This run uses the IHP SG13G2 PDK with a modified .lib file. The gates' delay, capacitance and power values were changed, so the results differ from those of the original IHP SG13G2. The other PDK files (.lef, .gds, wire RC) are unchanged.

File: src/rtl/frogger_pkg.sv
// Shared types and constants for the frogger sprite blocks.
// Optional build macro used by frog_ctrl: FROG_FACING_EN.
package frogger_pkg;

  localparam int SCREEN_W_DEF = 640;
  localparam int SCREEN_H_DEF = 480;

  localparam logic [5:0] COL_BLACK = 6'b000000;
  localparam logic [5:0] COL_WHITE = 6'b111111;

  typedef enum logic [1:0] {UP, DOWN, LEFT, RIGHT} dir_t;
  typedef enum logic [1:0] {IDLE, HOP, DYING, GAMEOVER} frog_state_t;

  // One-deep pending hop request
  typedef struct packed {
    logic valid;
    dir_t dir;
  } hop_req_t;

  // Signed column displacement for a move of 'step' pixels in direction d
  function automatic logic signed [10:0] step_dx(input dir_t d, input int step);
    logic signed [10:0] s;
    s = 11'(step);
    case (d)
      RIGHT:   return s;
      LEFT:    return -s;
      default: return 11'sd0;
    endcase
  endfunction

  // Signed row displacement (screen rows grow downward)
  function automatic logic signed [10:0] step_dy(input dir_t d, input int step);
    logic signed [10:0] s;
    s = 11'(step);
    case (d)
      DOWN:    return s;
      UP:      return -s;
      default: return 11'sd0;
    endcase
  endfunction

endpackage

File: src/rtl/frog_render.sv
// Registered sprite coverage/colour for one square sprite; latency 1 clk.
// Optional eye stripe along the facing edge when eye_en is high.
module frog_render
  import frogger_pkg::*;
#(
  parameter int SIZE      = 32,
  parameter int EYE_DEPTH = 4
) (
  input  logic       clk,
  input  logic       rst_n,
  input  logic [9:0] colPos,
  input  logic [9:0] rowPos,
  input  logic [9:0] spr_x,
  input  logic [9:0] spr_y,
  input  logic [5:0] body_color,
  input  logic       eye_en,
  input  dir_t       facing,
  output logic [5:0] color,
  output logic       pix_valid
);

  logic [10:0] dx, dy;
  logic        covered, eye;
  logic [5:0]  px_color;

  // Offsets into the sprite; only meaningful when scan >= sprite origin
  assign dx = {1'b0, colPos} - {1'b0, spr_x};
  assign dy = {1'b0, rowPos} - {1'b0, spr_y};
  assign covered = (colPos >= spr_x) && (dx < 11'(SIZE)) &&
                   (rowPos >= spr_y) && (dy < 11'(SIZE));

  // Eye stripe selection along the edge the sprite faces
  always_comb begin
    eye = 1'b0;
    case (facing)
      UP:    eye = dy <  11'(EYE_DEPTH);
      DOWN:  eye = dy >= 11'(SIZE - EYE_DEPTH);
      LEFT:  eye = dx <  11'(EYE_DEPTH);
      RIGHT: eye = dx >= 11'(SIZE - EYE_DEPTH);
      default: eye = 1'b0;
    endcase
    px_color = (eye_en && eye) ? COL_WHITE : body_color;
  end

  // Register colour and coverage for the pixel mux
  always_ff @(posedge clk or negedge rst_n) begin
    if (!rst_n) begin
      color     <= COL_BLACK;
      pix_valid <= 1'b0;
    end else begin
      color     <= covered ? px_color : COL_BLACK;
      pix_valid <= covered && (px_color != COL_BLACK);
    end
  end

endmodule

File: src/rtl/frog_ctrl.sv
// Frog sprite engine: position, grid hops, clamping, death/respawn, lives.
// Build macro FROG_FACING_EN adds a facing register and eye stripe.
module frog_ctrl
  import frogger_pkg::*;
#(
  parameter int          SCREEN_W     = SCREEN_W_DEF,
  parameter int          SCREEN_H     = SCREEN_H_DEF,
  parameter int          FROG_SIZE    = 32,
  parameter int          HOP_STEP     = 32,
  parameter int          HOP_FRAMES   = 4,
  parameter int          START_X      = 304,
  parameter int          START_Y      = 448,
  parameter int          LIVES        = 3,
  parameter int          DEATH_FRAMES = 30,
  parameter logic [5:0]  FROG_COLOR   = 6'b110000,
  parameter logic [5:0]  DEATH_COLOR  = 6'b111100
) (
  input  logic       clk,
  input  logic       rst_n,
  input  logic       frame_tick,
  input  logic       btn_up,
  input  logic       btn_down,
  input  logic       btn_left,
  input  logic       btn_right,
  input  logic       hit,
  input  logic [9:0] colPos,
  input  logic [9:0] rowPos,
  output logic [9:0] frog_x,
  output logic [9:0] frog_y,
  output logic [5:0] color,
  output logic       pix_valid,
  output logic [2:0] lives,
  output logic       goal,
  output logic       game_over
);

  localparam int STEP = HOP_STEP / HOP_FRAMES;
  localparam int HCW  = (HOP_FRAMES < 2) ? 1 : $clog2(HOP_FRAMES);
  // At least 3 bits so bit 2 selects the 4-frame flash block
  localparam int DCW  = ($clog2(DEATH_FRAMES + 1) < 3) ? 3 : $clog2(DEATH_FRAMES + 1);
  localparam logic signed [10:0] MAX_X = 11'(SCREEN_W - FROG_SIZE);
  localparam logic signed [10:0] MAX_Y = 11'(SCREEN_H - FROG_SIZE);
  localparam logic signed [10:0] SX    = 11'(START_X);
  localparam logic signed [10:0] SY    = 11'(START_Y);

  frog_state_t state, state_nxt;
  hop_req_t    req;
  dir_t        edge_dir, hop_dir;
  logic [3:0]  btn, btn_q, rise;
  logic signed [10:0] pos_x, pos_y, tgt_x, tgt_y, cand_x, cand_y;
  logic [HCW-1:0] hop_cnt;
  logic [DCW-1:0] death_cnt;
  logic        in_range, accept, drop, arrive, expire;
  logic [5:0]  body_color;
  logic        eye_en;
  dir_t        facing;

  assign btn    = {btn_right, btn_left, btn_down, btn_up};
  assign rise   = btn & ~btn_q;
  assign frog_x = pos_x[9:0];
  assign frog_y = pos_y[9:0];

  // Same-cycle edges resolve up > down > left > right
  always_comb begin
    edge_dir = RIGHT;
    if (rise[0])      edge_dir = UP;
    else if (rise[1]) edge_dir = DOWN;
    else if (rise[2]) edge_dir = LEFT;
  end

  // Candidate landing spot for the pending request, with range check
  always_comb begin
    cand_x   = pos_x + step_dx(req.dir, HOP_STEP);
    cand_y   = pos_y + step_dy(req.dir, HOP_STEP);
    in_range = (cand_x >= 11'sd0) && (cand_x <= MAX_X) &&
               (cand_y >= 11'sd0) && (cand_y <= MAX_Y);
  end

  // State register
  always_ff @(posedge clk or negedge rst_n) begin
    if (!rst_n) state <= IDLE;
    else        state <= state_nxt;
  end

  // Next-state logic; every transition waits for frame_tick
  always_comb begin
    state_nxt = state;
    accept    = 1'b0;
    drop      = 1'b0;
    arrive    = 1'b0;
    expire    = 1'b0;
    if (frame_tick) begin
      case (state)
        IDLE: begin
          if (hit) state_nxt = DYING;
          else if (req.valid) begin
            if (in_range) begin
              accept    = 1'b1;
              state_nxt = HOP;
            end else begin
              drop = 1'b1;
            end
          end
        end
        HOP: begin
          if (hit) state_nxt = DYING;
          else if (hop_cnt == HCW'(HOP_FRAMES - 1)) begin
            arrive    = 1'b1;
            state_nxt = IDLE;
          end
        end
        DYING: begin
          if (death_cnt == DCW'(DEATH_FRAMES - 1)) begin
            expire    = 1'b1;
            state_nxt = (lives == 3'd1) ? GAMEOVER : IDLE;
          end
        end
        default: state_nxt = state;
      endcase
    end
  end

  // Output decode: body colour, flashing on alternate 4-frame blocks while dying
  always_comb begin
    body_color = FROG_COLOR;
    if (state == DYING) body_color = death_cnt[2] ? COL_BLACK : DEATH_COLOR;
  end

  // Button edge history and one-deep request buffer (newest edge wins)
  always_ff @(posedge clk or negedge rst_n) begin
    if (!rst_n) begin
      btn_q <= 4'b0;
      req   <= '{valid: 1'b0, dir: UP};
    end else begin
      btn_q <= btn;
      if (|rise)                           req <= '{valid: 1'b1, dir: edge_dir};
      else if (accept || drop || expire)   req.valid <= 1'b0;
    end
  end

  // Position, hop/death counters, lives and goal/game-over flags
  always_ff @(posedge clk or negedge rst_n) begin
    if (!rst_n) begin
      pos_x     <= SX;
      pos_y     <= SY;
      tgt_x     <= SX;
      tgt_y     <= SY;
      hop_dir   <= UP;
      hop_cnt   <= '0;
      death_cnt <= '0;
      lives     <= 3'(LIVES);
      goal      <= 1'b0;
      game_over <= 1'b0;
    end else begin
      goal <= 1'b0;
      if (frame_tick) begin
        case (state)
          IDLE: begin
            hop_cnt   <= '0;
            death_cnt <= '0;
            if (accept) begin
              tgt_x   <= cand_x;
              tgt_y   <= cand_y;
              hop_dir <= req.dir;
            end
          end
          HOP: begin
            if (hit) begin
              death_cnt <= '0;
            end else if (arrive) begin
              hop_cnt <= '0;
              if (tgt_y == 11'sd0) begin
                goal  <= 1'b1;
                pos_x <= SX;
                pos_y <= SY;
              end else begin
                pos_x <= tgt_x;
                pos_y <= tgt_y;
              end
            end else begin
              pos_x   <= pos_x + step_dx(hop_dir, STEP);
              pos_y   <= pos_y + step_dy(hop_dir, STEP);
              hop_cnt <= hop_cnt + HCW'(1);
            end
          end
          DYING: begin
            if (expire) begin
              death_cnt <= '0;
              lives     <= lives - 3'd1;
              if (lives == 3'd1) begin
                game_over <= 1'b1;
              end else begin
                pos_x <= SX;
                pos_y <= SY;
              end
            end else begin
              death_cnt <= death_cnt + DCW'(1);
            end
          end
          default: ;
        endcase
      end
    end
  end

`ifdef FROG_FACING_EN
  // Facing follows each accepted hop
  always_ff @(posedge clk or negedge rst_n) begin
    if (!rst_n)      facing <= UP;
    else if (accept) facing <= req.dir;
  end
  assign eye_en = (state != DYING);
`else
  assign facing = UP;
  assign eye_en = 1'b0;
`endif

  frog_render #(
    .SIZE      (FROG_SIZE),
    .EYE_DEPTH (4)
  ) u_render (
    .clk        (clk),
    .rst_n      (rst_n),
    .colPos     (colPos),
    .rowPos     (rowPos),
    .spr_x      (frog_x),
    .spr_y      (frog_y),
    .body_color (body_color),
    .eye_en     (eye_en),
    .facing     (facing),
    .color      (color),
    .pix_valid  (pix_valid)
  );

endmodule

File: config.mk
export PLATFORM = ihp-sg13g2
export DESIGN_NAME = frog_ctrl
export DESIGN_NICKNAME = d
export VERILOG_FILES = /design/src/rtl/frogger_pkg.sv /design/src/rtl/frog_render.sv /design/src/rtl/frog_ctrl.sv
export SDC_FILE = /design/constraint.sdc
export NUM_CORES = 1
export LEC_CHECK = 0
export CORE_MARGIN = 22
export CORE_UTILIZATION = 45
export DETAILED_ROUTE_END_ITERATION = 8
export DONT_BUFFER_PORTS = 1
export LIB_FILES = /design/modified/sg13g2_stdcell_typ_1p20V_25C.lib
export SLEW_MARGIN = 40
export SYNTH_ARGS = -nofsm -noshare
export SYNTH_HDL_FRONTEND = slang
export SYNTH_SLANG_ARGS = --single-unit
File: constraint.sdc
create_clock -name clk -period 2.4 [get_ports clk]
set_input_delay 0.12 -clock clk [delete_from_list [all_inputs] [get_ports clk]]
set_output_delay 0.12 -clock clk [all_outputs]
set_load 0.01 [all_outputs]
File: ihp-sg13g2_excerpts/config.mk
# Some lines of ihp-sg13g2/config.mk
# A value set with ?= is a default, which the design's own settings replace.
export DONT_USE_CELLS += \
sg13g2_lgcp_1 \
sg13g2_sighold \
sg13g2_slgcp_1 \
sg13g2_dfrbp_2
export IO_PLACER_V ?= Metal2
export IO_PLACER_H ?= Metal3
export CORE_MARGIN ?= 17.5
export PLACE_DENSITY ?= 0.65
export MIN_ROUTING_LAYER    ?= Metal2
export MAX_ROUTING_LAYER    ?= Metal5
File: ihp-sg13g2_excerpts/tech.lef
# Some lines of ihp-sg13g2/lef/sg13g2_tech.lef
LAYER Metal2
  TYPE ROUTING ;
  DIRECTION VERTICAL ;
  PITCH 0.48 ;
  WIDTH 0.20 ;
END Metal2
LAYER Metal3
  TYPE ROUTING ;
  DIRECTION HORIZONTAL ;
  PITCH 0.42 ;
  WIDTH 0.20 ;
END Metal3
LAYER Metal4
  TYPE ROUTING ;
  DIRECTION VERTICAL ;
  PITCH 0.48 ;
  WIDTH 0.20 ;
END Metal4
LAYER Metal5
  TYPE ROUTING ;
  DIRECTION HORIZONTAL ;
  PITCH 0.42 ;
  WIDTH 0.20 ;
END Metal5
# Some lines of ihp-sg13g2/lef/sg13g2_stdcell.lef
SITE CoreSite
  CLASS CORE ;
  SIZE 0.48 BY 3.78 ;
END CoreSite
File: ihp-sg13g2_excerpts/setRC.tcl
# Some lines of ihp-sg13g2/setRC.tcl
# Resistance in kohm and capacitance in pF, per um of wire. Final timing uses extracted values instead.
set_layer_rc -layer Metal2 -resistance 2.53519E-03 -capacitance 1.69121E-04
set_layer_rc -layer Metal3 -resistance 1.54329E-03 -capacitance 1.82832E-04
set_layer_rc -layer Metal4 -resistance 6.31424E-04 -capacitance 1.66454E-04
set_layer_rc -layer Metal5 -resistance 6.84051E-04 -capacitance 8.57431E-05
set_wire_rc -signal -resistance 2.07259E-03 -capacitance 1.73072E-04
set_wire_rc -clock -resistance 2.48603E-03 -capacitance 1.44812E-04
File: ihp-sg13g2_excerpts/modified/cells.lib
/* modified .lib (not the original values) */
/* Excerpt of the modified library that the flow read. It holds, for a selection of cell families,
   the type with the most instances after synthesis (run 1). It also covers part of the worst setup
   path after layout (run 1). Delay tables are given for some arcs of that path, cut to the rows and
   columns near its slews and loads. Where several tables fit an arc's edges, the slowest sets its
   delay; tables that set no delay on this path are left out. The other tables are samples, cut to
   their first index points. Other cells, attributes and tables are omitted. */
/* /design/modified/sg13g2_stdcell_typ_1p20V_25C.lib (modified) */
library (sg13g2_stdcell_typ_1p20V_25C) {
  delay_model : table_lookup;
  capacitive_load_unit (1,pf);
  leakage_power_unit : "1pW";
  time_unit : "1ns";
  voltage_unit : "1V";
  input_threshold_pct_fall : 50;
  input_threshold_pct_rise : 50;
  nom_voltage : 1.2;
  output_threshold_pct_fall : 50;
  output_threshold_pct_rise : 50;
  slew_lower_threshold_pct_fall : 20;
  slew_lower_threshold_pct_rise : 20;
  slew_upper_threshold_pct_fall : 80;
  slew_upper_threshold_pct_rise : 80;
  power_lut_template (POWER_7x7ds1) {
    variable_1 : input_transition_time;
    variable_2 : total_output_net_capacitance;
  }
  lu_table_template (TIMING_DELAY_7x7ds1) {
    variable_1 : input_net_transition;
    variable_2 : total_output_net_capacitance;
  }
  power_lut_template (passive_POWER_7x1ds1) {
    variable_1 : input_transition_time;
  }
  cell (sg13g2_a221oi_1) {
    area : 14.5152;
    pin (Y) {
      direction : "output";
      function : "!((A1*A2)+(B1*B2)+C1)";
      timing () {
        related_pin : "C1";
        timing_sense : negative_unate;
        timing_type : combinational;
        when : "(!A1 * !A2 * B1 * !B2)";
        cell_rise (TIMING_DELAY_7x7ds1) {
          index_1 ("0.0186, 0.0966");
          index_2 ("0.001, 0.0234");
          values ( \
            "0.116804, 0.437539", \
            "0.171328, 0.499546" \
          );
        }
      }
    }
    pin (A1) {
      direction : "input";
      capacitance : 0.00264023;
    }
    pin (A2) {
      direction : "input";
      capacitance : 0.0026722;
    }
    pin (B1) {
      direction : "input";
      capacitance : 0.00260283;
    }
    pin (B2) {
      direction : "input";
      capacitance : 0.00268833;
    }
    pin (C1) {
      direction : "input";
      capacitance : 0.00254175;
    }
  }
  cell (sg13g2_a22oi_1) {
    area : 10.8486;
    cell_leakage_power : 106.926;
    pin (Y) {
      direction : "output";
      function : "!((A1*A2)+(B1*B2))";
    }
    pin (A1) {
      direction : "input";
      capacitance : 0.00276221;
    }
    pin (A2) {
      direction : "input";
      capacitance : 0.00275516;
    }
    pin (B1) {
      direction : "input";
      capacitance : 0.0027037;
    }
    pin (B2) {
      direction : "input";
      capacitance : 0.0026837;
    }
  }
  cell (sg13g2_and2_1) {
    area : 9.072;
    cell_leakage_power : 85.3182;
    pin (X) {
      direction : "output";
      function : "(A*B)";
      timing () {
        related_pin : "A";
        timing_sense : positive_unate;
        timing_type : combinational;
        cell_rise (TIMING_DELAY_7x7ds1) {
          index_1 ("0.0186, 0.0966");
          index_2 ("0.001, 0.0234");
          values ( \
            "0.106076, 0.216131", \
            "0.15758, 0.269192" \
          );
        }
      }
    }
    pin (A) {
      direction : "input";
      capacitance : 0.00221203;
    }
    pin (B) {
      direction : "input";
      capacitance : 0.00220642;
    }
  }
  cell (sg13g2_buf_1) {
    area : 7.2576;
    cell_leakage_power : 90.4599;
    pin (X) {
      direction : "output";
      function : "A";
    }
    pin (A) {
      direction : "input";
      capacitance : 0.00183335;
    }
  }
  cell (sg13g2_buf_2) {
    area : 9.072;
    pin (X) {
      direction : "output";
      function : "A";
      timing () {
        related_pin : "A";
        timing_sense : positive_unate;
        timing_type : combinational;
        cell_fall (TIMING_DELAY_7x7ds1) {
          index_1 ("0.0966, 0.174");
          index_2 ("0.001, 0.0468");
          values ( \
            "0.141127, 0.232216", \
            "0.175714, 0.269565" \
          );
        }
      }
    }
    pin (A) {
      direction : "input";
      capacitance : 0.0021216;
    }
  }
  cell (sg13g2_dfrbpq_1) {
    area : 48.9888;
    cell_leakage_power : 270.573;
    pin (Q) {
      direction : "output";
      function : "IQ";
    }
    pin (CLK) {
      direction : "input";
      capacitance : 0.00254811;
      internal_power () {
        rise_power (passive_POWER_7x1ds1) {
          index_1 ("0.0186, 0.0966, 0.174");
          values ( \
            "0.0082851, 0.00799537, 0.00801517" \
          );
        }
      }
    }
    pin (D) {
      direction : "input";
      capacitance : 0.00130605;
    }
    pin (RESET_B) {
      direction : "input";
      capacitance : 0.00467973;
    }
    ff (IQ,IQN) {
      clear : "RESET_B'";
      clocked_on : "CLK";
      next_state : "D";
    }
  }
  cell (sg13g2_dfrbpq_2) {
    area : 50.8032;
    pin (Q) {
      direction : "output";
      function : "IQ";
      timing () {
        related_pin : "CLK";
        timing_sense : non_unate;
        timing_type : rising_edge;
        cell_rise (TIMING_DELAY_7x7ds1) {
          index_1 ("0.0186, 0.0966");
          index_2 ("0.001, 0.0468");
          values ( \
            "0.190926, 0.272739", \
            "0.233732, 0.315535" \
          );
        }
      }
    }
    pin (CLK) {
      direction : "input";
      capacitance : 0.00255674;
    }
    pin (D) {
      direction : "input";
      capacitance : 0.00130942;
    }
    pin (RESET_B) {
      direction : "input";
      capacitance : 0.00472026;
    }
    ff (IQ,IQN) {
      clear : "RESET_B'";
      clocked_on : "CLK";
      next_state : "D";
    }
  }
  cell (sg13g2_inv_1) {
    area : 5.4432;
    cell_leakage_power : 47.8824;
    pin (Y) {
      direction : "output";
      function : "!(A)";
      timing () {
        related_pin : "A";
        timing_sense : negative_unate;
        timing_type : combinational;
        cell_rise (TIMING_DELAY_7x7ds1) {
          index_1 ("0.0186, 0.0966, 0.174");
          index_2 ("0.001, 0.0234");
          values ( \
            "0.0269398, 0.111215", \
            "0.0521818, 0.166866", \
            "0.0647917, 0.210949" \
          );
        }
      }
    }
    pin (A) {
      direction : "input";
      capacitance : 0.00324022;
    }
  }
  cell (sg13g2_mux2_1) {
    area : 18.144;
    cell_leakage_power : 219.242;
    pin (X) {
      direction : "output";
      function : "(!S*A0)+(S*A1)";
      timing () {
        related_pin : "S";
        timing_sense : negative_unate;
        timing_type : combinational;
        when : "(A0 * !A1)";
        cell_rise (TIMING_DELAY_7x7ds1) {
          index_1 ("0.0186, 0.0966, 0.174");
          index_2 ("0.001, 0.0234, 0.039");
          values ( \
            "0.144452, 0.231005, 0.285609", \
            "0.186079, 0.272761, 0.327383", \
            "0.211966, 0.298616, 0.353139" \
          );
        }
      }
      internal_power () {
        related_pin : "S";
        rise_power (POWER_7x7ds1) {
          index_1 ("0.0186, 0.0966, 0.174");
          index_2 ("0.001, 0.0234");
          values ( \
            "0.00689835, 0.0071876", \
            "0.00682893, 0.00710351", \
            "0.00680521, 0.00702599" \
          );
        }
      }
    }
    pin (A0) {
      direction : "input";
      capacitance : 0.00216883;
    }
    pin (A1) {
      direction : "input";
      capacitance : 0.00225;
    }
    pin (S) {
      direction : "input";
      capacitance : 0.00393924;
    }
  }
  cell (sg13g2_nand2_1) {
    area : 7.2576;
    cell_leakage_power : 68.2463;
    pin (Y) {
      direction : "output";
      function : "!(A*B)";
    }
    pin (A) {
      direction : "input";
      capacitance : 0.00303023;
    }
    pin (B) {
      direction : "input";
      capacitance : 0.00312703;
    }
  }
  cell (sg13g2_nand4_1) {
    area : 10.8864;
    pin (Y) {
      direction : "output";
      function : "!(A*B*C*D)";
      timing () {
        related_pin : "A";
        timing_sense : negative_unate;
        timing_type : combinational;
        cell_fall (TIMING_DELAY_7x7ds1) {
          index_1 ("0.0186, 0.0966");
          index_2 ("0.001, 0.0234");
          values ( \
            "0.0719992, 0.297625", \
            "0.104938, 0.339571" \
          );
        }
      }
    }
    pin (A) {
      direction : "input";
      capacitance : 0.00301458;
    }
    pin (B) {
      direction : "input";
      capacitance : 0.00316086;
    }
    pin (C) {
      direction : "input";
      capacitance : 0.00318052;
    }
    pin (D) {
      direction : "input";
      capacitance : 0.00314931;
    }
  }
  cell (sg13g2_nor2_1) {
    area : 7.2576;
    cell_leakage_power : 51.4126;
    pin (Y) {
      direction : "output";
      function : "!(A+B)";
    }
    pin (A) {
      direction : "input";
      capacitance : 0.00237173;
    }
    pin (B) {
      direction : "input";
      capacitance : 0.00227687;
    }
  }
  cell (sg13g2_nor3_2) {
    area : 16.3296;
    pin (Y) {
      direction : "output";
      function : "!(A+B+C)";
      timing () {
        related_pin : "C";
        timing_sense : negative_unate;
        timing_type : combinational;
        cell_rise (TIMING_DELAY_7x7ds1) {
          index_1 ("0.0966, 0.174, 0.3294");
          index_2 ("0.001, 0.0468");
          values ( \
            "0.0716132, 0.291324", \
            "0.0863048, 0.322851", \
            "0.10649, 0.383992" \
          );
        }
      }
    }
    pin (A) {
      direction : "input";
      capacitance : 0.00449256;
    }
    pin (B) {
      direction : "input";
      capacitance : 0.0044864;
    }
    pin (C) {
      direction : "input";
      capacitance : 0.00434604;
    }
  }
  cell (sg13g2_o21ai_1) {
    area : 9.072;
    cell_leakage_power : 59.5208;
    pin (Y) {
      direction : "output";
      function : "!((A1+A2)*B1)";
      timing () {
        related_pin : "A2";
        timing_sense : negative_unate;
        timing_type : combinational;
        cell_fall (TIMING_DELAY_7x7ds1) {
          index_1 ("0.0966, 0.174");
          index_2 ("0.001, 0.0234");
          values ( \
            "0.0950997, 0.256486", \
            "0.114412, 0.300431" \
          );
        }
      }
      internal_power () {
        related_pin : "B1";
        rise_power (POWER_7x7ds1) {
          index_1 ("0.0186, 0.0966, 0.174");
          index_2 ("0.001, 0.0234, 0.039");
          values ( \
            "0.0017434, 0.00227209, 0.00226424", \
            "0.00158552, 0.00202911, 0.00206923", \
            "0.00173816, 0.0018802, 0.00202057" \
          );
        }
      }
    }
    pin (A1) {
      direction : "input";
      capacitance : 0.00269724;
    }
    pin (A2) {
      direction : "input";
      capacitance : 0.00267248;
    }
    pin (B1) {
      direction : "input";
      capacitance : 0.0025677;
    }
  }
  cell (sg13g2_or2_1) {
    area : 9.072;
    cell_leakage_power : 83.8734;
    pin (X) {
      direction : "output";
      function : "(A+B)";
      timing () {
        related_pin : "A";
        timing_sense : positive_unate;
        timing_type : combinational;
        cell_rise (TIMING_DELAY_7x7ds1) {
          index_1 ("0.0186, 0.0966");
          index_2 ("0.001, 0.0234");
          values ( \
            "0.0563667, 0.122341", \
            "0.0935304, 0.160028" \
          );
        }
      }
    }
    pin (A) {
      direction : "input";
      capacitance : 0.00202437;
    }
    pin (B) {
      direction : "input";
      capacitance : 0.00188364;
    }
  }
  cell (sg13g2_tielo) {
    area : 7.2576;
    cell_leakage_power : 37.6012;
    pin (L_LO) {
      direction : "output";
      function : "0";
    }
  }
  cell (sg13g2_xnor2_1) {
    area : 14.5152;
    cell_leakage_power : 85.6975;
    pin (Y) {
      direction : "output";
      function : "!(A^B)";
      timing () {
        related_pin : "A";
        timing_sense : non_unate;
        timing_type : combinational;
        cell_rise (TIMING_DELAY_7x7ds1) {
          index_1 ("0.0186, 0.0966, 0.174");
          index_2 ("0.001, 0.0234");
          values ( \
            "0.0620116, 0.212513", \
            "0.0934091, 0.249185", \
            "0.112914, 0.280858" \
          );
        }
      }
    }
    pin (A) {
      direction : "input";
      capacitance : 0.00556557;
    }
    pin (B) {
      direction : "input";
      capacitance : 0.00503743;
    }
  }
}
(results with the modified .lib)
# --- Yosys cells after proc, flatten, opt, wreduce, memory -nomap -nowiden ---
# Cells that the tools add are included.
totals:
  register_bits: 74
  latchBits: 0
  ram_bits: 0
  mem_bits_ro: 0
  in_bits: 28
  word_cells: 148
  mem_count: 0
classes:
  addsub: 9
  mul: 0
  n_div: 0
  magnitude_cmp: 8
  eq_ne: 19
  shifts: 0
  mux: 68
  bitwise: 2
  reduce_logical: 26
ops:
  columns: ["cell", "count"]
  rows:
  - ["$mux W11", 18]
  - ["$pmux W11 S2", 6]
  - ["$add A11 B11 Y11", 4]
  - ["$mux W1", 25]
  - ["$ge A11 B1 Y1 const B", 2]
  - ["$lt A11 B6 Y1 const B", 2]
  - ["$mux W2", 11]
  - ["$sub A10 B10 Y11", 2]
  - ["$ge A10 B10 Y1", 2]
  - ["$mux W6", 3]
  - ["$pmux W5 S3", 1]
  - ["$eq A2 B2 Y1 const B", 6]
  - ["$reduce_and A3 Y1", 4]
  - ["$le A11 B10 Y1 const B", 1]
  - ["$le A11 B11 Y1 const B", 1]
  - ["$logic_not A11 Y1", 1]
  - ["$mux W5", 2]
  - ["$ne A2 B2 Y1 const B", 5]
  - ["$ne A3 B3 Y1 const B", 3]
  - ["$logic_and A1 B1 Y1", 7]
  - ["$eq A2 B1 Y1 const B", 3]
  - ["$logic_not A2 Y1", 3]
  - ["$pmux W2 S3", 1]
  - ["$reduce_and A6 Y1", 1]
  - ["15 further kinds", 18]

# --- Longest topological paths before layout ---
# Gate-level depths: netlist (run 1).
logic_depth:
  depth_word: 16
  ltp_mapped: 12
  ltp_nobuf: 8

# --- Hierarchy ---
# A second synthesis (run 1) with hierarchy kept.
unflattened:
  hier_cells: 663
  hier_area_um2: 9276.0
by_module_without_submodules:
  columns: ["mod", "instances", "cells_each", "area_per_inst_um2"]
  rows:
  - ["frog_ctrl", 1, 465, 7126.1]
  - ["frog_render", 1, 198, 2150.0]

# --- Least setup slack after synthesis (run 1) ---
# OpenSTA, ideal clock, no wires.
synth_path:
  kind: "reg2reg"
  from: "register pos_x[6]"
  to: "register hop_dir[0]"
  arrival_time_ps: 2063
  required_time_ps: 2260
  slack_ps: 197
  path_stages_with_launch: 13
  path_buffers: 4
  cell_sequence: "dfrbpq_1 buf_8 buf_16 xnor2_1 a22oi_1 a21oi_1 nor3_2 a21oi_1 a221oi_1 nand4_1 buf_4 buf_8 mux2_1"
synth_between:
  elab_chain_cells: 11
synth_rtl:
  columns: ["item", "line", "rtl"]
  rows:
  - ["start: declaration", "frog_ctrl.sv:50", "logic signed [10:0] pos_x, pos_y, tgt_x, tgt_y, cand_x, cand_y;"]
  - ["start signal: assignment", "frog_ctrl.sv:177", "pos_x <= tgt_x;"]
  - ["start signal: assignment", "frog_ctrl.sv:181", "pos_x <= pos_x + step_dx(hop_dir, STEP);"]
  - ["$add A11 B11 Y11 *", "frog_ctrl.sv:73", "cand_x = pos_x + step_dx(req.dir, HOP_STEP);"]
  - ["$ge A11 B1 Y1 / $le A11 B11 Y1 (equally long branches)", "frog_ctrl.sv:75", "in_range = (cand_x >= 11'sd0) && (cand_x <= MAX_X) &&"]
  - ["$logic_and A1 B1 Y1 * (2 in a row)", "frog_ctrl.sv:75", null]
  - ["$logic_and A1 B1 Y1 *", "frog_ctrl.sv:76", "(cand_y >= 11'sd0) && (cand_y <= MAX_Y);"]
  - ["$mux W1 *", "frog_ctrl.sv:97", "if (in_range) begin"]
  - ["$mux W1 *", "frog_ctrl.sv:96", "else if (req.valid) begin"]
  - ["$mux W1 *", "frog_ctrl.sv:95", "if (hit) state_nxt = DYING;"]
  - ["$mux W1 *", "frog_ctrl.sv:93", "case (state)"]
  - ["$mux W1 *", "frog_ctrl.sv:92", "if (frame_tick) begin"]
  - ["$reduce_and A3 Y1 (no source line) *", null, null]
  - ["end signal: assignment", "frog_ctrl.sv:164", "hop_dir <= req.dir;"]
  - ["end: declaration", "frog_ctrl.sv:48", "dir_t edge_dir, hop_dir;"]
# Mark *: on every way between the ends. The rest lies on a longest branch, timed or not.
# A chain may end at the register's enable or synchronous reset.

# --- Worst setup path after layout (run 1) ---
layout_path:
  from: "register req[0] (netlist name)"
  to: "register tgt_x[3]"
layout_between:
  elab_chain_cells: 13
layout_rtl:
  columns: ["item", "line", "rtl"]
  rows:
  - ["start: declaration", "frog_ctrl.sv:47", "hop_req_t req;"]
  - ["start signal: assignment", "frog_ctrl.sv:133", "req <= '{valid: 1'b0, dir: UP};"]
  - ["start signal: assignment", "frog_ctrl.sv:136", "if (|rise) req <= '{valid: 1'b1, dir: edge_dir};"]
  - ["$eq A2 B2 Y1", "frogger_pkg.sv:24", "case (d)"]
  - ["$pmux W11 S2", "frogger_pkg.sv:24", null]
  - ["$add A11 B11 Y11", "frog_ctrl.sv:73", null]
  - ["$ge A11 B1 Y1 / $le A11 B11 Y1 (equally long branches)", "frog_ctrl.sv:75", null]
  - ["$logic_and A1 B1 Y1 (2 in a row)", "frog_ctrl.sv:75", null]
  - ["$logic_and A1 B1 Y1 *", "frog_ctrl.sv:76", null]
  - ["$mux W1 *", "frog_ctrl.sv:97", null]
  - ["$mux W1 *", "frog_ctrl.sv:96", null]
  - ["$mux W1 *", "frog_ctrl.sv:95", null]
  - ["$mux W1 *", "frog_ctrl.sv:93", null]
  - ["$mux W1 *", "frog_ctrl.sv:92", null]
  - ["$reduce_and A3 Y1 (no source line) *", null, null]
  - ["end signal: assignment", "frog_ctrl.sv:162", "tgt_x <= cand_x;"]
  - ["end: declaration", "frog_ctrl.sv:50", null]
# Marked as above.

# --- Cells and area after synthesis (run 1), for the excerpt's cell types ---
synth_cells_by_type:
  columns: ["cell", "count", "area_um2"]
  rows:
  - ["dfrbpq_1", 69, 3380.2]
  - ["o21ai_1", 66, 598.8]
  - ["buf_1", 62, 450.0]
  - ["nor2_1", 60, 435.5]
  - ["nand2_1", 39, 283.0]
  - ["inv_1", 36, 196.0]
  - ["a22oi_1", 31, 336.3]
  - ["mux2_1", 26, 471.7]
  - ["and2_1", 20, 181.4]
  - ["xnor2_1", 18, 261.3]
  - ["or2_1", 12, 108.9]
  - ["a221oi_1", 11, 159.7]
  - ["nand4_1", 9, 98.0]
  - ["buf_2", 3, 27.2]
  - ["nor3_2", 1, 16.3]
  - ["tielo", 1, 7.3]
  - ["types not in the excerpt (18)", 161, 1767.2]
  - ["all cells", 625, 8778.7]

# --- Cell delays on the worst setup path of the routed design (run 1) ---
# Extracted parasitics: loads include the wires, and delays are computed at the effective capacitance, not at the whole load.
layout_launch:
  kind: "reg2reg"
  launch_clock_arrival_ns: 0.4038
layout_arcs:
  columns: ["cell", "arc", "edge_in_out", "input_wire_delay_ns", "input_slew_ns", "load_cap_pF", "cell_delay_ns", "out_arrival_ns"]
  rows:
  - ["dfrbpq_2", "CLK to Q", "rise to rise", 0.0000, 0.0426, 0.0402, 0.2737, 0.6775]
  - ["buf_8", "A to X", "rise to rise", 0.0007, 0.1044, 0.0155, 0.1478, 0.8260]
  - ["nand2_1", "A to Y", "rise to fall", 0.0002, 0.0365, 0.0181, 0.1389, 0.9650]
  - ["nor3_2", "C to Y", "fall to rise", 0.0001, 0.1514, 0.0098, 0.1264, 1.0916]
  - ["nand4_1", "D to Y", "rise to fall", 0.0001, 0.1153, 0.0040, 0.1728, 1.2644]
  - ["a21oi_1", "A2 to Y", "fall to rise", 0.0000, 0.1236, 0.0037, 0.2035, 1.4679]
  - ["o21ai_1", "A2 to Y", "rise to fall", 0.0000, 0.1335, 0.0049, 0.1344, 1.6023]
  - ["a221oi_1", "C1 to Y", "fall to rise", 0.0000, 0.0961, 0.0054, 0.2348, 1.8371]
  - ["buf_2", "A to X", "rise to rise", 0.0001, 0.2584, 0.0144, 0.2300, 2.0672]
  - ["nand4_1", "A to Y", "rise to fall", 0.0004, 0.0700, 0.0072, 0.1576, 2.2251]
  - ["buf_2", "A to X", "fall to fall", 0.0001, 0.1470, 0.0218, 0.2057, 2.4309]
  - ["buf_8", "A to X", "fall to fall", 0.0002, 0.0702, 0.0317, 0.1428, 2.5739]
  - ["mux2_1", "S to X", "fall to rise", 0.0002, 0.0410, 0.0068, 0.1789, 2.7530]
layout_capture:
  arrival_time_ns: 2.7531
  required_time_ns: 2.6652
  slack_ns: -0.0879

(results with the modified .lib)
==> results.tsv, run 1 <==
metric	value	unit
detailed-route via count	4504	
hpwl dp	14.0	mm
Initial DRC Count	385	
DP Area	8640	um2
area delta synth->final	12.7	%
failing checks	fanout limit, setup timing	
Distinct cells, synth	34	
CTS tree	done	
LEAKAGE	413	nW
largest net degree at the start of global routing	70	
FP Rows	36	
clock skew	6.96	ps
drt pass-1 iters	5	
Placed Cells	628	
area occupied by multi-input gates	4530	um2
Hold WC Path Type	in2reg	
setup_tns	-1300	ps
CP Max Fanout	7	
nets	690	
YS warnings	1	
first-pass GRT wire length	28.3	mm
via/cell ratio	6.71	
Avg Inst Size Synth	14.0	um2
die area	33700	um2
post-synthesis sequential area ratio	38.5	%
Skew-Pair Late Insertion Delay	410	ps
CORE AREA	18900	um2
max-fanout violation count	2	
vias in the first global route	4318	
layout cell share with drive strength beyond 1	8.64	%
startpoint types	flip-flop	
Setup-failing EPs final	23	
GRT Util Overall	7.41	%
WL/cell	27.2	um
Top FF cell, synth	dfrbpq_1	
Util after Layout	52.2	%
unrepaired setup endpoints after global routing	true	
input/output buffers	0	
PwrDens	265	nW/um2
flops & latches, synth	69	
pre-CTS WS	-165	ps
slew margin rel.	87.3	%
Fin. Hold Viols	0	
die height	184	um
clock buffer depth	2	
crit path time final	2490	ps
total I/O pin count	60	
Final period util	104	%
antenna fix cells	0	
Routed Antenna Nets	0	
area of the mapped netlist	8780	um2
CTS root buf	buf_8	
maximum VDD drop	0.00274	V
CP arrival	2750	ps
path type of the worst setup path	reg2reg	
final wirelength	18.3	mm
Final GP Congestion	0.511	
Worst-path clk slew	40	ps
initial antenna violation count	0	
Max-cap violations	0	
CTS H-tree depth	4	
CTS Buf Count	17	
Post-Synthesis Cells	625	
max-slew violations	0	
status	finished with violations	
commonest non-fill, non-tap cell in the layout	buf_1	
# clock sinks	69	
crit end category	flip-flop	
PnR worst setup slack	-87.9	ps
Worst EP required	2670	ps
Tap Cells	0	
Filler cells	1082	
fmax	0.402	GHz
non-filler cells, final	671	
Die X	184	um
Register Area	3390	um2
Least-Margin Pin Slew	319	ps
commonest cells after routing, fill and taps aside	buf_1 (71), o21ai_1 (66), dfrbpq_1 (66)	
GR Overflow Total	0	
# DRC	0	
final non-filler cell area	9900	um2
Starting Density	46.4	%
where the power goes:
| group | internal, mW | switching [mW] | total [mW] |
|---|---|---|---|
| logic | 0.0956 | 0.155 | 0.250 |
| clock network | 0.701 | 0.389 | 1.09 |
| registers | 1.23 | 0.0520 | 1.28 |
| total | 2.03 | 0.596 | 2.63 |
cell families after synthesis:
kind of cell | after synthesis | synth area share (%)
other | 1 | 0.0827
buffers and inverters | 112 | 10.5
DFF | 69 | 38.5
AOI/OAI and AO/OA | 149 | 17.2
muxes | 26 | 5.37
xor gates and xnor gates | 22 | 3.64
and+or+nand+nor | 246 | 24.8
final cells by class:
type / count / area share, %
Clock buffer: 28 / 9.19
Inverter: 36 / 1.98
Multi-Input combinational cell: 443 / 45.7
Sequential cell: 69 / 34.2
Tie cell: 2 / 0.147
Timing Repair Buffer: 93 / 8.75
final timing paths:
| check | start | to | slack, ps | cells after the start |
|---|---|---|---|---|
| max | req[0] | tgt_x[3] | -90 | 12 |
| max in group asynchronous | rst_n | pos_x[0] | 1640 | 2 |
| min in group asynchronous | rst_n | goal | 710 | 2 |
| min reg2reg | tgt_x[10] | tgt_x[10] | 370 | 1 |
| max reg2reg | req[0] | tgt_x[3] | -90 | 12 |
| min | btn_right | req[2] | 30 | 3 |
routing by layer:
metal	global-route usage [%]	wire, um	up-vias
Metal1	-	-	2263
Metal2	18.7	9040	2039
Metal3	11.6	8150	194
Metal4	0.107	1000	8
Metal5	0	82	-
timing repair:
action                                  in CTS  in global routing
resized for setup                           16                  9
endpoints found under the setup margin      21                 27
setup buffers                                4                  3
hold buffers                                 6                  2
pin swaps                                    7                  6
endpoints found under the hold margin       80                 69
cells in the mapped netlist, types with 11 or more instances:
library cell   n  area [um2]
dfrbpq_1      69        3380
o21ai_1       66         599
buf_1         62         450
nor2_1        60         435
nand2_1       39         283
inv_1         36         196
a22oi_1       31         336
a21oi_1       30         272
mux2_1        26         472
nand2b_1      21         191
nor3_1        21         191
and2_1        20         181
xnor2_1       18         261
nand3_1       17         154
nor2b_1       17         154
or2_1         12         109
a221oi_1      11         160
metrics by stage:
step	total power [mW]	hold WS, ps
6_report	2.63	27.9
5_1_grt	2.74	16.0
4_1_cts	2.62	-146
3_5_place_dp	1.52	158
3_3_place_gp	1.51	158
2_1_floorplan	1.46	157
sequential cells by signal, indices dropped and copies added (netlist names), 3 cells and up:
| signal | flops |
|---|---|
| death_cnt | 5 |
| pos_x | 11 |
| tgt_x | 11 |
| btn_q | 4 |
| req | 3 |
| tgt_y | 11 |
| pos_y | 11 |
| lives | 3 |
worst max-delay path, cell delays in order, from the launching register on:
cell      delay (ps)
dfrbpq_2         270
buf_8            150
nand2_1          140
nor3_2           130
nand4_1          170
a21oi_1          200
o21ai_1          130
a221oi_1         230
buf_2            230
nand4_1          160
buf_2            210
buf_8            140
mux2_1           180
Note: power is estimated with default switching activity, not from simulation.
==> run 2: changes to the inputs <==
--- a/config.mk
+++ b/config.mk
@@ -10,7 +10,9 @@
 export DETAILED_ROUTE_END_ITERATION = 8
 export DONT_BUFFER_PORTS = 1
 export LIB_FILES = /design/modified/sg13g2_stdcell_typ_1p20V_25C.lib
+export SKIP_CTS_REPAIR_TIMING = 1
 export SLEW_MARGIN = 40
 export SYNTH_ARGS = -nofsm -noshare
 export SYNTH_HDL_FRONTEND = slang
+export SYNTH_HIERARCHICAL = 1
 export SYNTH_SLANG_ARGS = --single-unit
(results with the modified .lib)
==> results.tsv, run 2 <==
metric	value	unit
Fin. Hold Viols	0	
Tap Cells	0	
Routed Antenna Nets	0	
total I/O pin count	60	
# DRC	0	
LEAKAGE	427	nW
CTS H-tree depth	4	
synth top area cells	dfrbpq_1 (39%), mux2_1 (5.9%), o21ai_1 (5.0%)	
detailed-route via count	4825	
via/cell ratio	6.46	
DP Area	9530	um2
hpwl dp	14.6	mm
post-synthesis sequential area ratio	39.1	%
PwrDens	276	nW/um2
CTS tree	done	
CP arrival	2780	ps
input/output buffers	0	
Placed Cells	706	
path type of the worst setup path	reg2reg	
slew margin rel.	82.4	%
Least-Margin Pin Slew	441	ps
Final GP Congestion	0.520	
Post-Synthesis Cells	663	
failing checks	fanout limit, setup timing	
final non-filler cell area	10800	um2
Initial DRC Count	241	
Hold WC Path Type	in2reg	
vias in the first global route	4622	
drt pass-1 iters	4	
first-pass GRT wire length	30.3	mm
area of the mapped netlist	9280	um2
layout cell share with drive strength beyond 1	7.36	%
most common cell in the synthesized netlist	dfrbpq_1	
Starting Density	46.4	%
CP Max Fanout	6	
Worst EP required	2630	ps
max-fanout violation count	2	
commonest non-fill, non-tap cell in the layout	buf_1	
antenna fix cells	0	
flops & latches, synth	74	
CORE AREA	20000	um2
Post-synth top cells	dfrbpq_1 (74), nor2_1 (60), inv_1 (52)	
die height	188	um
Skew-Pair Late Insertion Delay	410	ps
Top FF cell, synth	dfrbpq_1	
commonest cells after routing, fill and taps aside	buf_1 (84), dfrbpq_1 (68), nor2_1 (59)	
area delta synth->final	16.6	%
GR Overflow Total	0	
final wirelength	19.2	mm
clock skew	11.7	ps
status	finished with violations	
fmax	0.392	GHz
Util after Layout	54.1	%
initial antenna violation count	0	
unrepaired setup endpoints after global routing	true	
CTS Buf Count	17	
FP Rows	37	
Avg Inst Size Synth	14.0	um2
non-filler cells, final	747	
# clock sinks	74	
Max-cap violations	0	
WL/cell	25.8	um
GRT Util Overall	7.29	%
leading area contributor after synthesis	dfrbpq_1	
PnR worst setup slack	-152	ps
Filler cells	1099	
Setup-failing EPs final	11	
startpoint types	flip-flop	
largest net degree at the start of global routing	75	
maximum VDD drop	0.00401	V
die area	35200	um2
YS warnings	4	
max-slew violations	0	
clock buffer depth	2	
Die X	188	um
crit end category	flip-flop	
crit path time final	2550	ps
CTS root buf	buf_8	
nets	771	
Yosys top cell area share	39.1	%
Distinct cells, synth	31	
Final period util	106	%
Worst-path clk slew	40	ps
run 2: metrics by stage:
stage | worst slack (ps) | hold slack (ps) | setup TNS [ps] | power (mW)
2_1_floorplan | 22.2 | 157 | 0 | 1.78
3_3_place_gp | -92.6 | 157 | -450 | 1.89
3_5_place_dp | -132 | 157 | -1520 | 1.91
4_1_cts | -145 | -284 | -2080 | 2.96
5_1_grt | -546 | 22.0 | -4260 | 3.14
6_report | -152 | 0.624 | -730 | 2.99
run 2: worst paths after layout:
path,from,to,slack [ps],cells after the start
max,pos_x[0],u_render/pix_valid,-150,11
min,btn_left,req[0],0.6,3
max reg2reg,pos_x[0],u_render/pix_valid,-150,11
min reg2reg,tgt_x[10],tgt_x[10],360,1
max in group asynchronous,rst_n,tgt_x[7],1620,2
min in group asynchronous,rst_n,death_cnt[4],700,2
run 2: kinds of logic after synthesis:
| logic type | Yosys count | share of synthesized area [%] |
|---|---|---|
| AOI/OAI and AO/OA | 140 | 15.3 |
| xor gates and xnor gates | 31 | 4.85 |
| buffers and inverters | 114 | 8.74 |
| DFF | 74 | 39.1 |
| muxes | 30 | 5.87 |
| other | 1 | 0.0782 |
| and+or+nand+nor | 273 | 26.1 |
run 2: per-layer routing:
layer,vias up,global-route usage [%],wire length [um]
Metal4,0,0,582
Metal3,128,11.6,8560
Metal1,2456,-,-
Metal5,-,0,0
Metal2,2241,18.4,10100
run 2: layout make-up:
type | instances | area (um2) | area share [%]
inverters | 52 | 283 | 2.62
flip-flops and latches | 74 | 3640 | 33.6
multi-input cells | 474 | 4840 | 44.8
clock buffers | 23 | 836 | 7.73
tie cells | 11 | 79.8 | 0.738
repair buffers | 113 | 1140 | 10.6
run 2: critical path, cell delays in order, from the launching register on:
cell and delay, ps:
dfrbpq_1 210, nand2b_1 90, a221oi_1 340, o21ai_1 160, a221oi_1 370, nor3_1 120
buf_1 130, mux2_1 170, and2_1 160, and2_1 160, o21ai_1 240, a21oi_1 220
run 2: where the power goes:
| part | internal [mW] | switching (mW) |
|---|---|---|
| Sequential | 1.33 | 0.0645 |
| Combinational | 0.212 | 0.336 |
| Clock | 0.656 | 0.386 |
| Total | 2.20 | 0.787 |
==> run 3: changes to the inputs <==
--- a/config.mk
+++ b/config.mk
@@ -5,6 +5,7 @@
 export SDC_FILE = /design/constraint.sdc
 export NUM_CORES = 1
 export LEC_CHECK = 0
+export CORE_ASPECT_RATIO = 0.5
 export CORE_MARGIN = 22
 export CORE_UTILIZATION = 45
 export DETAILED_ROUTE_END_ITERATION = 8
(results with the modified .lib)
==> results.tsv, run 3 (synthesis results as in run 2) <==
metric	value	unit
Initial DRC Count	283	
Fin Hold WS	-28.4	ps
max-slew violations	0	
Final GP Congestion	0.501	
Util after Layout	54.1	%
unrepaired setup endpoints after global routing	true	
die height	146	um
drt pass-1 iters	4	
first-pass GRT wire length	30.0	mm
nets	777	
CP arrival	2830	ps
clock buffer depth	2	
layout cell share with drive strength beyond 1	6.37	%
Worst-path clk slew	40	ps
Least-Margin Pin Slew	1200	ps
CTS tree	done	
Skew-Pair Late Insertion Delay	410	ps
LEAKAGE	417	nW
initial antenna violation count	0	
# DRC	0	
hpwl dp	14.9	mm
antenna fix cells	0	
clock skew	7.04	ps
Starting Density	46.6	%
wire length on Metal2	9.30	mm
max-fanout violation count	4	
crit path time final	2570	ps
Worst EP required	2660	ps
vias in the first global route	4817	
Metal3 Wirelength	9.64	mm
commonest cells after routing, fill and taps aside	buf_1 (95), dfrbpq_1 (69), nor2_1 (60)	
final wirelength	19.4	mm
Max-cap violations	0	
WL Metal4	443	um
CORE AREA	19900	um2
CP Max Fanout	6	
largest net degree at the start of global routing	75	
total I/O pin count	60	
CTS H-tree depth	4	
GRT Util Overall	7.11	%
path type of the worst setup path	reg2reg	
GR Overflow Total	0	
PwrDens	276	nW/um2
detailed-route via count	4711	
PnR worst setup slack	-168	ps
input/output buffers	0	
FP Rows	26	
fmax	0.389	GHz
crit end category	flip-flop	
slew margin rel.	52.0	%
Routed Antenna Nets	0	
maximum VDD drop	0.00546	V
CTS Buf Count	17	
die area	36000	um2
status	finished with violations	
pre-CTS WS	-298	ps
# clock sinks	74	
area delta synth->final	16.2	%
Die X	247	um
via/cell ratio	6.26	
Final period util	107	%
commonest non-fill, non-tap cell in the layout	buf_1	
Setup-failing EPs final	5	
WL/cell	25.7	um
Tap Cells	0	
Hold WC Path Type	in2reg	
Fin. Hold Viols	1	
CTS root buf	buf_8	
failing checks	hold timing, fanout limit, setup timing	
startpoint types	flip-flop	
[run 3: cell count changes in the layout (fill, tap and decap cells not counted), moves of 2 or more]
| cell | previous run | this run |
|---|---|---|
| buf_4 | 9 | 6 |
| buf_8 | 10 | 7 |
| a21oi_2 | 0 | 2 |
| buf_1 | 84 | 95 |
| a21oi_1 | 40 | 38 |
| dlygate4sd3_1 | 7 | 9 |
[run 3: stage by stage]
step	hold WS, ps	cells	setup TNS [ps]	power, mW	area, um2
floorplan	157	673	0	1.78	9350
global placement	157	709	-903	1.89	9550
detailed placement	157	709	-2790	1.90	9550
CTS	-277	732	-3260	2.95	10400
global route	8.06	753	-2840	3.12	10800
finish	-28.4	753	-812	2.97	10800
[run 3: final cells by class]
class,count,area (um2)
multi-input combinational,474,4850
sequential,74,3630
timing repair buffer,119,1100
fill,1119,9130
clock buffer,23,836
tie,11,79.8
inverter,52,283
[run 3: worst paths after layout]
check / cells after the start / startpoint / to / slack, ps
worst max-delay path: 12 / pos_x[0] / u_render/pix_valid / -170
worst min-delay path: 3 / btn_left / req[0] / -30
worst max register to register: 12 / pos_x[0] / u_render/pix_valid / -170
worst min register to register: 1 / lives[1] / lives[1] / 360
max in group asynchronous: 3 / rst_n / pos_x[10] / 520
min in group asynchronous: 2 / rst_n / state[0] / 590
[run 3: report_power, final]
group	internal (mW)	switching [mW]
logic	0.209	0.325
registers	1.33	0.0672
clock network	0.656	0.380
total	2.20	0.773
[run 3: routing by layer]
layer	part of all wire [%]	global-route usage (%)
Metal5	0.021	0
Metal4	2.3	0
Metal3	50	13.1
Metal2	48	15.6
[run 3: worst max-delay path: stages (launching register included)]
cell and delay (ps):
dfrbpq_1 210, nand2b_1 90, a221oi_1 390, o21ai_1 200
a221oi_1 380, nor3_1 110, buf_1 130, mux2_1 170
and2_1 160, and2_1 160, o21ai_1 110, buf_8 180
a21oi_1 120
